**src/rtl/pipe_hazard_ctrl.sv**
```systemverilog
// LEGv8 5-stage pipeline hazard sequencer: load-use stalls, taken-branch flushes, data-memory waits.
// Optional HAZ_PERF_CNT_EN macro enables the saturating StallCount/FlushCount performance counters.
module pipe_hazard_ctrl #(
  parameter int unsigned LOAD_STALL_CYCLES = 1,
  parameter int unsigned MEM_TIMEOUT       = 15,
  parameter int unsigned CNT_W             = 16
) (
  input  logic             clk,
  input  logic             reset_n,
  input  logic [4:0]       ID_Rn,
  input  logic [4:0]       ID_Rm,
  input  logic             ID_UsesRm,
  input  logic             EX_MemRead,
  input  logic [4:0]       EX_Rd,
  input  logic             MEM_Branch,
  input  logic             MEM_Zero,
  input  logic             MEM_MemRead,
  input  logic             MEM_MemWrite,
  input  logic             DMemReady,
  output logic             DMemReq,
  output logic             PCWrite,
  output logic             IF_ID_Write,
  output logic             IF_ID_Flush,
  output logic             ID_EX_Bubble,
  output logic             ID_EX_Flush,
  output logic             EX_MEM_Write,
  output logic             EX_MEM_Flush,
  output logic             MEM_WB_Bubble,
  output logic             MemTimeout,
  output logic [CNT_W-1:0] StallCount,
  output logic [CNT_W-1:0] FlushCount
);

  typedef enum logic [1:0] {
    ST_RUN    = 2'd0,
    ST_LSTALL = 2'd1,
    ST_WAIT   = 2'd2
  } state_e;

  localparam logic [2:0] STALL_INIT = 3'(LOAD_STALL_CYCLES - 1);
  localparam logic [7:0] WAIT_LIMIT = 8'(MEM_TIMEOUT);

  state_e     state_q, state_d;
  state_e     ret_q, ret_d;
  logic [2:0] stall_q, stall_d;
  logic [7:0] wait_q, wait_d;
  logic       tmo_q, tmo_d;

  logic mem_acc, mem_ready, mem_stall, taken, hazard;

  assign mem_acc   = MEM_MemRead | MEM_MemWrite;
  assign mem_ready = mem_acc & DMemReady;
  assign mem_stall = mem_acc & ~DMemReady;
  assign taken     = MEM_Branch & MEM_Zero;
  assign hazard    = EX_MemRead && (EX_Rd != 5'd31) &&
                     ((EX_Rd == ID_Rn) || (ID_UsesRm && (EX_Rd == ID_Rm)));

  assign DMemReq    = mem_acc & reset_n;
  assign MemTimeout = tmo_q;

  always_comb begin
    state_d       = state_q;
    ret_d         = ret_q;
    stall_d       = stall_q;
    wait_d        = wait_q;
    tmo_d         = tmo_q;
    PCWrite       = 1'b1;
    IF_ID_Write   = 1'b1;
    IF_ID_Flush   = 1'b0;
    ID_EX_Bubble  = 1'b0;
    ID_EX_Flush   = 1'b0;
    EX_MEM_Write  = 1'b1;
    EX_MEM_Flush  = 1'b0;
    MEM_WB_Bubble = 1'b0;

    unique case (state_q)
      ST_RUN: begin
        if (mem_stall) begin
          PCWrite       = 1'b0;
          IF_ID_Write   = 1'b0;
          EX_MEM_Write  = 1'b0;
          MEM_WB_Bubble = 1'b1;
          state_d       = ST_WAIT;
          ret_d         = ST_RUN;
          wait_d        = 8'd1;
        end else if (taken) begin
          IF_ID_Flush  = 1'b1;
          ID_EX_Flush  = 1'b1;
          EX_MEM_Flush = 1'b1;
        end else if (hazard) begin
          PCWrite      = 1'b0;
          IF_ID_Write  = 1'b0;
          ID_EX_Bubble = 1'b1;
          if (LOAD_STALL_CYCLES > 1) begin
            state_d = ST_LSTALL;
            stall_d = STALL_INIT;
          end
        end
      end

      ST_LSTALL: begin
        if (mem_stall) begin
          PCWrite       = 1'b0;
          IF_ID_Write   = 1'b0;
          EX_MEM_Write  = 1'b0;
          MEM_WB_Bubble = 1'b1;
          state_d       = ST_WAIT;
          ret_d         = ST_LSTALL;
          wait_d        = 8'd1;
        end else begin
          PCWrite      = 1'b0;
          IF_ID_Write  = 1'b0;
          ID_EX_Bubble = 1'b1;
          stall_d      = stall_q - 3'd1;
          if (stall_q <= 3'd1) state_d = ST_RUN;
        end
      end

      ST_WAIT: begin
        // Timeout releases exactly like a ready; ready on the limit cycle wins and sets no error.
        if (mem_ready || (wait_q >= WAIT_LIMIT)) begin
          wait_d  = '0;
          if (!mem_ready) tmo_d = 1'b1;
          state_d = ((ret_q == ST_LSTALL) && (stall_q != '0)) ? ST_LSTALL : ST_RUN;
        end else begin
          PCWrite       = 1'b0;
          IF_ID_Write   = 1'b0;
          EX_MEM_Write  = 1'b0;
          MEM_WB_Bubble = 1'b1;
          wait_d        = wait_q + 8'd1;
        end
      end

      default: state_d = ST_RUN;
    endcase

    if (!reset_n) begin
      PCWrite       = 1'b0;
      IF_ID_Write   = 1'b0;
      IF_ID_Flush   = 1'b0;
      ID_EX_Bubble  = 1'b0;
      ID_EX_Flush   = 1'b0;
      EX_MEM_Write  = 1'b0;
      EX_MEM_Flush  = 1'b0;
      MEM_WB_Bubble = 1'b1;
    end
  end

  always_ff @(posedge clk or negedge reset_n) begin
    if (!reset_n) begin
      state_q <= ST_RUN;
      ret_q   <= ST_RUN;
      stall_q <= '0;
      wait_q  <= '0;
      tmo_q   <= 1'b0;
    end else begin
      state_q <= state_d;
      ret_q   <= ret_d;
      stall_q <= stall_d;
      wait_q  <= wait_d;
      tmo_q   <= tmo_d;
    end
  end

`ifdef HAZ_PERF_CNT_EN
  logic [CNT_W-1:0] stall_cnt_q, stall_cnt_d;
  logic [CNT_W-1:0] flush_cnt_q, flush_cnt_d;

  always_comb begin
    stall_cnt_d = stall_cnt_q;
    flush_cnt_d = flush_cnt_q;
    if (ID_EX_Bubble && (stall_cnt_q != '1)) stall_cnt_d = stall_cnt_q + 1'b1;
    if (IF_ID_Flush && (flush_cnt_q != '1)) flush_cnt_d = flush_cnt_q + 1'b1;
  end

  always_ff @(posedge clk or negedge reset_n) begin
    if (!reset_n) begin
      stall_cnt_q <= '0;
      flush_cnt_q <= '0;
    end else begin
      stall_cnt_q <= stall_cnt_d;
      flush_cnt_q <= flush_cnt_d;
    end
  end

  assign StallCount = stall_cnt_q;
  assign FlushCount = flush_cnt_q;
`else
  assign StallCount = '0;
  assign FlushCount = '0;
`endif

endmodule

```
**config.mk**
```make
export PLATFORM = asap7
export DESIGN_NAME = pipe_hazard_ctrl
export DESIGN_NICKNAME = d
export VERILOG_FILES = /design/src/rtl/pipe_hazard_ctrl.sv
export SDC_FILE = /design/constraint.sdc
export NUM_CORES = 1
export LEC_CHECK = 0
export BUFFER_PORTS_ARGS = -buffer_cell BUFx2_ASAP7_75t_R
export CORE_UTILIZATION = 46
export CORNER = BC
export CTS_BUF_LIST = BUFx8_ASAP7_75t_R
export CTS_CLUSTER_SIZE = 25
export DETAILED_ROUTE_END_ITERATION = 12
export HOLD_SLACK_MARGIN = 5.0
export PLACE_DENSITY = 0.91
export SYNTH_ARGS = -nofsm -noshare
export SYNTH_HDL_FRONTEND = slang
export SYNTH_SLANG_ARGS = --single-unit
```
**constraint.sdc**
```tcl
# times in ps, capacitances in fF
create_clock -name clk -period 260 [get_ports clk]
set_clock_uncertainty 10 [all_clocks]
set_input_delay 52 -clock clk [delete_from_list [all_inputs] [get_ports clk]]
set_output_delay 52 -clock clk [all_outputs]
set_load 1 [all_outputs]
```
* Yosys cells after proc, flatten, opt, wreduce, memory -nomap -nowiden
Cells that the tools add are included.
W data, S select, Z words.
** Storage, ports and cells
- Register bits after elaboration :: 16
- Input bits :: 24
- Logic and storage cells :: 78
** Operators by class
- $add $sub $neg :: 2
- Magnitude comparators :: 2
- Equal/unequal tests :: 11
- Mux-type cells :: 34
- Bitwise gates (word level) :: 8
- Reductions and logical operators :: 16
** Operators with widths (number)
- $mux W1 :: 19
- $mux W8 :: 2
- $pmux W8 S2 :: 1
- $mux W2 :: 6
- $eq A5 B5 Y1 :: 2
- $reduce_and A3 Y1 :: 3
- $add A8 B1 Y8 const B :: 1
- $ge A8 B4 Y1 const B :: 1
- $ne A2 B2 Y1 const B :: 3
- $pmux W1 S2 :: 3
- $pmux W2 S3 :: 1
- $ne A5 B5 Y1 const B :: 1
- $and A1 B1 Y1 :: 4
- $eq A2 B1 Y1 const B :: 2
- $logic_and A1 B1 Y1 :: 4
- $pmux W2 S2 :: 1
- $reduce_and A2 Y1 :: 2
- $reduce_bool A2 Y1 :: 2
- $le A3 B1 Y1 const B :: 1
- $ne A3 B3 Y1 const B :: 1
- $not A1 Y1 :: 3
- $pmux W1 S3 :: 1
- $reduce_bool A3 Y1 :: 1
- $sub A3 B1 Y3 const B :: 1
- 6 further kinds :: 7

* Depth between registers and ports, before layout
Gate-level depths: netlist of the first run.
- Depth in word-level cells :: 9
- Depth in mapped cells :: 6

* Worst setup path before layout of the first run
OpenSTA, ideal clock, no wires.
- Path kind :: input-to-output
- Start point :: in ID_Rm[0]
- End point :: out PCWrite
- Data arrival time :: 164.5 ps
- Setup slack :: 33.5 ps
- Stages on the path :: 6
- Path buffers :: 1
- Cells stage by stage :: XOR2x2 > OR4x1 > OR3x1 > AO21x2 > AO21x2 > BUFx2
** Between the ends
- Word-level cells in the longest chain between the ends :: 9
** Ends and longest elaborated chain
- start: declaration :: RTL line 11 : input logic [4:0] ID_Rm,
- $eq A5 B5 Y1 :: RTL line 56 : ((EX_Rd == ID_Rn) || (ID_UsesRm && (EX_Rd == ID_Rm)));
- $logic_and A1 B1 Y1 :: RTL line 56
- $logic_or A1 B1 Y1 :: RTL line 56
- $logic_and A1 B1 Y1 :: RTL line 55 : assign hazard = EX_MemRead && (EX_Rd != 5'd31) &&
- $mux W1 (3 in a row)
- $pmux W1 S3
- $mux W1
- end: declaration :: RTL line 21 : output logic PCWrite,
Every way passes these cells.

* Worst setup path in the final report of the first run
- Start point :: reg wait_q[0]
- End point :: out IF_ID_Write
** Between the ends
- Word-level cells in the longest chain between the ends :: 5
** Ends and longest elaborated chain
- start: declaration :: RTL line 46 : logic [7:0] wait_q, wait_d;
- start signal: assignment :: RTL line 160 : wait_q <= wait_d;
- $ge A8 B4 Y1 :: RTL line 121 : if (mem_ready || (wait_q >= WAIT_LIMIT)) begin
- $logic_or A1 B1 Y1 :: RTL line 121
- $mux W1 :: RTL line 121
- $pmux W1 S3 :: RTL line 76 : unique case (state_q)
- $mux W1 :: RTL line 137 : if (!reset_n) begin
- end: declaration :: RTL line 22 : output logic IF_ID_Write,
Every way passes these cells.

==> impl_metrics.ini, run 1 <==
[drt]
drtIter0Drc = 17
vias = 999
wire_per_inst_um = 1.362
drt_wl_total_um = 271
dr.pass1.iters = 4
routed_via_density = 5.020
drc = 0
ant_nets = 0

[floorplanning]
die_y_um = 7.596
fp-row-count = 20
dieWidth_um = 7.596
core_um2 = 30.03
die_area_um2 = 57.70
initial_utilization_pct = 47.96
ioPinCount = 66

[cells_and_area]
drive_gt1_share_pct = 41.51
antenna_cells = 0
fin_util_pct = 58.74
nets = 184
area_growth_pct = 22.47

[place]
dpl.hpwl_um = 250.1
port_buffers = 33
gp_congestion = 0.5343

[sta]
maxSlewViolCount = 0
max_slew_margin_pct = 85.84
tns_ps = 0
rsz0062_at_grt = false
whs_ps = 14.05
clock.fmax_mhz = 4018
min_period_over_period_pct = 95.71
hold_viol = 0
period_minus_slack_ps = 248.9
setup_violations = 0
worst_slew_pin_slew_ps = 45.31

[clock_tree]
cts_tree = built
postCtsHoldBufs = 0
cts_buffers = 3
insertion_delay_ps = 32
cts_setup_buffers = 0
cts_resized = 0
clockRootBuffer = BUFx8
clock-sinks = 11
htreeDepth = 1
max-clock-path-buffers = 2
clk_pin_slew_ps = 9

[setup_path]
required_ps = 198
critPathArrivalTime_ps = 187
end_kind = output port
critPathLaunchType = register
path_class = register to output port
cp_max_fo = 5

[yosys]
ys_warn_count = 1
avgSynthCellArea_um2 = 0.1231
ys_ff_latch = 11
synth_top_area_share_pct = 28.95
ys_top_cells_by_area = DFFASRHQNx1 29%, BUFx2 18%, XOR2x2 10%
syn-cell-area_um2 = 14.41
synth_top_area_cell = DFFASRHQNx1
synth-seq-area-share_pct = 28.95
synth_cells = 117
ys_types = 31

[worst_hold_path]
min_path_type = input pin to asynchronous set/reset pin

[global_route]
first_global_vias = 1058
grt_max_degree = 17
grt_pass1_wl_um = 443
grt_usage_pct = 5.819
grt_overflow = 0

[job]
max-cap-violations = 0

[power]
p_leak_uw = 0.009124
power.density_nw_per_um2 = 19200
peakVddDrop_uv = 10060
power_uw = 338.7

[outcome]
status = completed
sequential cells by signal, summed over array words and instances, names as in the netlist:
name / flops
wait_q: 4
stall_q: 3
state_q: 2
MemTimeout: 1
ret_q: 1
cell usage after synthesis:
master,number
AND2x2,4
AND2x4,1
AND3x1,5
AND4x1,1
AO211x2,1
AO21x1,2
AO21x2,2
AO221x1,1
AO22x1,1
AO32x1,1
AOI21x1,1
BUFx2,35
BUFx3,1
BUFx6f,1
DFFASRHQNx1,11
INVx1,7
INVx2,2
NAND2x1,6
NOR2x2,1
OA211x2,2
OA21x2,3
OAI21x1,5
OR2x4,1
OR3x1,2
OR4x1,3
OR5x1,1
TIEHIx1,1
TIELOx1,1
XNOR2x2,3
XOR2x1,2
XOR2x2,9
path summary, 6_finish.rpt:
path	start	slack [ps]	cells after the start	endpoint
setup / recovery	wait_q[0]$_DFFE_PN0P_	11	5	IF_ID_Write
max in group asynchronous	reset_n	217	1	stall_q[0]$_DFFE_PN0P_
setup reg to reg	state_q[1]$_DFFE_PN0P_	77	6	wait_q[2]$_DFFE_PN0P_
hold / removal	reset_n	14	1	stall_q[1]$_DFFE_PN0P_
hold reg to reg	MemTimeout$_DFFE_PN0P_	27	1	MemTimeout$_DFFE_PN0P_
min in group clk	MemTimeout$_DFFE_PN0P_	27	1	MemTimeout$_DFFE_PN0P_
area by class of cell:
cell class	count	area, µm²
Sequential cell	11	4.170
Fill cell	163	12.39
Inverter	9	0.4228
Clock buffer	3	0.5249
Timing Repair Buffer	34	2.493
Tap cell	40	1.166
Tie cell	43	1.881
Clock inverter	1	0.04374
Multi-Input combinational cell	58	6.940
report_power, final:
group | switching (µW) | internal, µW
Combinational | 60.6 | 77.9
Clock | 22.3 | 52.9
Sequential | 30.4 | 94.6
Total | 113 | 225
worst max-delay path, stage by stage, from the launching register on:
cell and delay [ps]:
DFFASRHQNx1 52, OR4x1 37, OAI21x1 15, OA211x2 24, AO21x2 13, BUFx2 13
layout by cell type (no fill, tap or decap), types with 2 or more instances in the layout:
| cell | count |
|---|---|
| TIELOx1 | 32 |
| AND3x1 | 5 |
| INVx2 | 2 |
| XOR2x1 | 2 |
| BUFx8 | 3 |
| TIEHIx1 | 11 |
| OR4x1 | 3 |
| BUFx2 | 33 |
| NAND2x1 | 6 |
| OA21x2 | 3 |
| AO21x1 | 2 |
| DFFASRHQNx1 | 11 |
| AO21x2 | 2 |
| OR3x1 | 2 |
| AND2x2 | 4 |
| INVx1 | 8 |
| OA211x2 | 2 |
| XOR2x2 | 9 |
| OAI21x1 | 5 |
| XNOR2x2 | 3 |
cells by family after synthesis:
logic type | Yosys count | synth area share [%]
xor gates and xnor gates | 14 | 15.79
DFF | 11 | 28.95
AOI/OAI and AO/OA | 19 | 15.59
other | 2 | 0.6073
and+or+nand+nor | 25 | 16.80
buffers and inverters | 46 | 22.27
through the flow:
step                worst slack [ps]  instances  area, µm²
finish                         11.14        199      17.64
global route                   4.593        199      17.64
CTS                            10.21        199      17.64
detailed placement             13.82        195      17.07
global placement               16.86        195      17.07
floorplan                      33.51        158      16.20
metal layers:
metal | track usage [%] | share of wire, % | up-vias | routed length, µm
M1 | - | - | 386 | -
M7 | 0 | 0 | - | 0
M4 | 4.775 | 15 | 34 | 41
M2 | 9.740 | 27 | 496 | 72
M6 | 0 | 0 | 0 | 0
M5 | 2.475 | 7.0 | 0 | 19
M3 | 11.78 | 51 | 83 | 138
No activity file was read; power rests on OpenSTA's default activity.
==> inputs of run 2 (changes only) <==
--- a/config.mk
+++ b/config.mk
@@ -12,7 +12,7 @@
 export CTS_CLUSTER_SIZE = 25
 export DETAILED_ROUTE_END_ITERATION = 12
 export HOLD_SLACK_MARGIN = 5.0
-export PLACE_DENSITY = 0.91
+export PLACE_DENSITY = 0.87
 export SYNTH_ARGS = -nofsm -noshare
 export SYNTH_HDL_FRONTEND = slang
 export SYNTH_SLANG_ARGS = --single-unit
==> run 2 against run 1 <==
Core utilization is 0.29 points higher. Critical path depth stayed put. First-iteration DRC count is 35% lower. Die area stayed put. Clock power hardly changed. Sequential share of layout area is 0.12 points lower. Final cell count is 0.50% higher. Sequential cell count stayed put. Combinational power hardly changed. Sequential power hardly changed. Wire length is 0.74% higher. Clock-buffer cell count stayed put. Largest cell class unchanged.
==> impl_metrics.ini, run 2 (synthesis gave the netlist of run 1 again) <==
[place]
port_buffers = 33
dpl.cell_count = 196
gp_congestion = 0.5321
dpl.hpwl_um = 248.7

[floorplanning]
die_area_um2 = 57.70
initial_utilization_pct = 47.96
dieWidth_um = 7.596
ioPinCount = 66
die_y_um = 7.596
fp-row-count = 20
core_um2 = 30.03

[cells_and_area]
final_common_cell = BUFx2
fin_cells = 200
nets = 185
top_regs = wait_q: 4 flops, stall_q: 3 flops, state_q: 2 flops
fillerInstances = 169
regArea_um2 = 4.170
drive_gt1_share_pct = 41.88
largest_reg_flops = 4
area_growth_pct = 23.08
mostFrequentLayoutCells = 33 x BUFx2, 32 x TIELOx1, 11 x DFFASRHQNx1, 11 x TIEHIx1, 9 x XOR2x2
largest-register = wait_q
multi_input_area_um2 = 6.940
antenna_cells = 0

[sta]
min_period_over_period_pct = 95.91
hold_viol = 0
worst_slew_pin_slew_ps = 44.52
max_slew_margin_pct = 86.09
clock.fmax_mhz = 4010
tns_ps = 0
maxSlewViolCount = 0
period_minus_slack_ps = 249.4
rsz0062_at_grt = false
setup_violations = 0

[job]
max-cap-violations = 0

[setup_path]
r2r_slack_ps = 77
cp_max_fo = 5
r2r-end = wait_q[2]$_DFFE_PN0P_
r2r-start = state_q[1]$_DFFE_PN0P_
end_kind = output port
critPathLaunchType = register
cp_slowest_cell = DFFASRHQNx1
path_class = register to output port
reg2reg_depth = 6
required_ps = 198
path_cells = OR4x1 > OAI21x1 > OA211x2 > AO21x2 > BUFx2
slowest_delay_ps = 52
critPathArrivalTime_ps = 187

[drt]
wire_per_inst_um = 1.365
drtIter0Drc = 11
vias = 987
routed_via_density = 4.935
dr.pass1.iters = 2
drt_wl_total_um = 273
drc = 0
ant_nets = 0

[clock_tree]
clock-sinks = 11
cts_setup_buffers = 0
clk_pin_slew_ps = 8
max-clock-path-buffers = 2
cts_buffers = 3
clockRootBuffer = BUFx8
cts_resized = 0
postCtsHoldBufs = 0
insertion_delay_ps = 32
htreeDepth = 1
cts_tree = built

[outcome]
status = completed

[power]
peakVddDrop_uv = 11180
power.density_nw_per_um2 = 19120
p_leak_uw = 0.009190

[global_route]
first_global_vias = 1051
grt_overflow = 0
grt_pass1_wl_um = 441
grt_max_degree = 11
grt_usage_pct = 6.006

[worst_hold_path]
min_path_type = input pin to asynchronous set/reset pin
[run 2: cell type report]
class	count	area share (%)
well taps	40	6.579
clock inverters	1	0.2467
flip-flops and latches	11	23.52
clock buffers	3	2.961
tie cells	43	10.61
multi-input cells	58	39.14
repair buffers	35	14.56
inverters	9	2.385
[run 2: layer usage]
metal | track usage (%) | vias up | wire length [µm]
M1 | - | 386 | -
M2 | 9.617 | 472 | 75
M3 | 11.45 | 83 | 128
M4 | 4.775 | 46 | 36
M5 | 4.148 | 0 | 33
M6 | 0 | 0 | 0
M7 | 0 | - | 0
[run 2: how the worst max path moves through the flow]
stage / from / end / slack, ps / cells past startpoint
global route: wait_q[2]$_DFFE_PN0P_ / IF_ID_Write / 5 / 5
CTS: wait_q[0]$_DFFE_PN0P_ / IF_ID_Write / 10 / 5
detailed placement: EX_Rd[4] / IF_ID_Write / 15 / 7
finish: wait_q[0]$_DFFE_PN0P_ / IF_ID_Write / 11 / 5
global placement: EX_Rd[4] / PCWrite / 17 / 7
floorplan: ID_Rm[0] / PCWrite / 34 / 6
[run 2: report_power, final]
group / total (µW) / leakage, µW / internal [µW] / switching [µW]
registers: 125 / 0.00128 / 94.6 / 30.7
logic: 138 / 0.00744 / 78.3 / 59.9
clock network: 75.5 / 0.000473 / 52.9 / 22.6
[run 2: critical path: cells and delay by family (launching register included)]
family                 cells  cell delay [ps]
flip-flops                 1               52
AO/OA/AOI/OAI              3               52
AND/OR/NAND/NOR            1               37
buffers and inverters      1               13
[run 2: stage by stage]
step	worst slack (ps)	power (µW)	hold WS [ps]	instance area [µm²]	util [%]
finish	10.63	339.0	8.650	17.73	59.03
floorplan	33.51	249.3	25.10	16.20	-
detailed placement	14.55	265.5	27.39	17.16	57.14
global route	4.929	352.2	8.392	17.73	59.03
global placement	17.11	261.7	27.05	17.16	57.14
CTS	9.719	340.7	8.504	17.73	59.03
==> inputs of run 3 (changes only) <==
--- a/config.mk
+++ b/config.mk
@@ -6,6 +6,7 @@
 export NUM_CORES = 1
 export LEC_CHECK = 0
 export BUFFER_PORTS_ARGS = -buffer_cell BUFx2_ASAP7_75t_R
+export CORE_MARGIN = 0.75
 export CORE_UTILIZATION = 46
 export CORNER = BC
 export CTS_BUF_LIST = BUFx8_ASAP7_75t_R
==> run 3 against run 2 <==
Core utilization shrank 0.29 points. Die area shrank 13%. Sequential cell count is the same. Hold slack gained 5.9 ps. Critical path depth is the same. Register-to-register slack is essentially flat. Clock power grew 1%. Final cell count shrank 0.50%. Global-route usage grew 0.62 points. Design area shrank 0.49%. Via count shrank 1.0%. Critical path type unchanged. Largest cell class unchanged.
==> impl_metrics.ini, run 3 (synthesis gave the netlist of run 1 again) <==
[clock_tree]
cts_buffers = 3
postCtsHoldBufs = 0
cts_setup_buffers = 0
htreeDepth = 1
insertion_delay_ps = 32
max-clock-path-buffers = 2
cts_resized = 0
clk_pin_slew_ps = 9
clockRootBuffer = BUFx8
clock-sinks = 11
cts_tree = built

[sta]
period_minus_slack_ps = 249.2
tns_ps = 0
setup_violations = 0
max_slew_margin_pct = 85.07
hold_viol = 0
maxSlewViolCount = 0
clock.fmax_mhz = 4013
rsz0062_at_grt = false
worst_slew_pin_slew_ps = 47.78
whs_ps = 14.50
min_period_over_period_pct = 95.85

[cells_and_area]
area_growth_pct = 22.47
largest_reg_flops = 4
antenna_cells = 0
fillerInstances = 182
top_regs = wait_q: 4 flops, stall_q: 3 flops, state_q: 2 flops
final_common_cell = BUFx2
drive_gt1_share_pct = 41.51
design_area_um2 = 17.64
regArea_um2 = 4.170
largest-register = wait_q
multi_input_area_um2 = 6.940
nets = 184
mostFrequentLayoutCells = 33 x BUFx2, 32 x TIELOx1, 11 x DFFASRHQNx1, 11 x TIEHIx1, 9 x XOR2x2

[worst_hold_path]
min_path_type = input pin to asynchronous set/reset pin

[setup_path]
reg2reg_depth = 6
path_class = register to output port
end_kind = output port
cp_max_fo = 5
r2r-start = state_q[1]$_DFFE_PN0P_
critPathLaunchType = register
required_ps = 198
r2r-end = wait_q[2]$_DFFE_PN0P_
critPathArrivalTime_ps = 187
r2r_slack_ps = 79

[global_route]
grt_pass1_wl_um = 427
first_global_vias = 1093
grt_max_degree = 17
grt_overflow = 0
grt_usage_pct = 6.627

[floorplanning]
die_area_um2 = 50.35
initial_utilization_pct = 47.96
core_um2 = 30.03
fp-row-count = 20
ioPinCount = 66
die_y_um = 7.096
dieWidth_um = 7.096

[drt]
ant_nets = 0
drc = 0
routed_via_density = 4.910
dr.pass1.iters = 2
wire_per_inst_um = 1.286
vias = 977
drtIter0Drc = 14
drt_wl_total_um = 256

[place]
placed_area_um2 = 17.07
dpl.hpwl_um = 230.9
port_buffers = 33
gp_congestion = 0.5131

[power]
peakVddDrop_uv = 10010
power.density_nw_per_um2 = 19210
p_leak_uw = 0.009124

[job]
max-cap-violations = 0

[outcome]
status = completed
-- run 3: where the power goes --
part | total, µW | internal (µW) | switching, µW | leakage [µW]
registers | 125 | 94.6 | 30.4 | 0.00128
clock network | 76.4 | 52.9 | 23.5 | 0.000473
logic | 138 | 77.9 | 59.6 | 0.00738
total | 339 | 225 | 114 | 0.00912
-- run 3: worst max-delay path, stage by stage (launching register included) --
cell,delay [ps]
DFFASRHQNx1,52
OR4x1,37
OAI21x1,15
OA211x2,24
AO21x2,13
BUFx2,13
-- run 3: final cells by class --
| type | count | area share (%) |
|---|---|---|
| tie | 43 | 10.66 |
| clock buffer | 3 | 2.975 |
| tap | 40 | 6.612 |
| clock inverter | 1 | 0.2479 |
| sequential | 11 | 23.64 |
| inverter | 9 | 2.397 |
| multi-input combinational | 58 | 39.34 |
| timing repair buffer | 34 | 14.13 |
-- run 3: worst max-delay path by stage --
stage / from / end / slack, ps / cells past startpoint
after global placement: EX_Rd[4] / IF_ID_Write / 17 / 7
after detailed placement: EX_Rd[4] / IF_ID_Write / 14 / 7
after CTS: wait_q[0]$_DFFE_PN0P_ / IF_ID_Write / 10 / 5
after global routing: wait_q[0]$_DFFE_PN0P_ / PCWrite / 5 / 5
after floorplan: ID_Rm[0] / PCWrite / 34 / 6
final: wait_q[0]$_DFFE_PN0P_ / IF_ID_Write / 11 / 5
-- run 3: layer usage --
layer	vias to the layer above	routed length (µm)	global-route usage, %
M7	-	0	0
M6	0	0	0
M5	0	27	4.174
M4	39	25	3.782
M3	81	127	14.45
M2	472	76	10.09
M1	385	-	-
-- run 3: metrics by stage --
stage	total power, µW	instances	setup WS (ps)	util (%)
finish	339.0	199	10.80	58.74
global route	352.6	199	5.227	58.74
CTS	340.5	199	10.49	58.74
detailed placement	264.1	195	14.49	56.84
global placement	260.9	195	17.01	56.84
floorplan	249.3	158	33.51	-
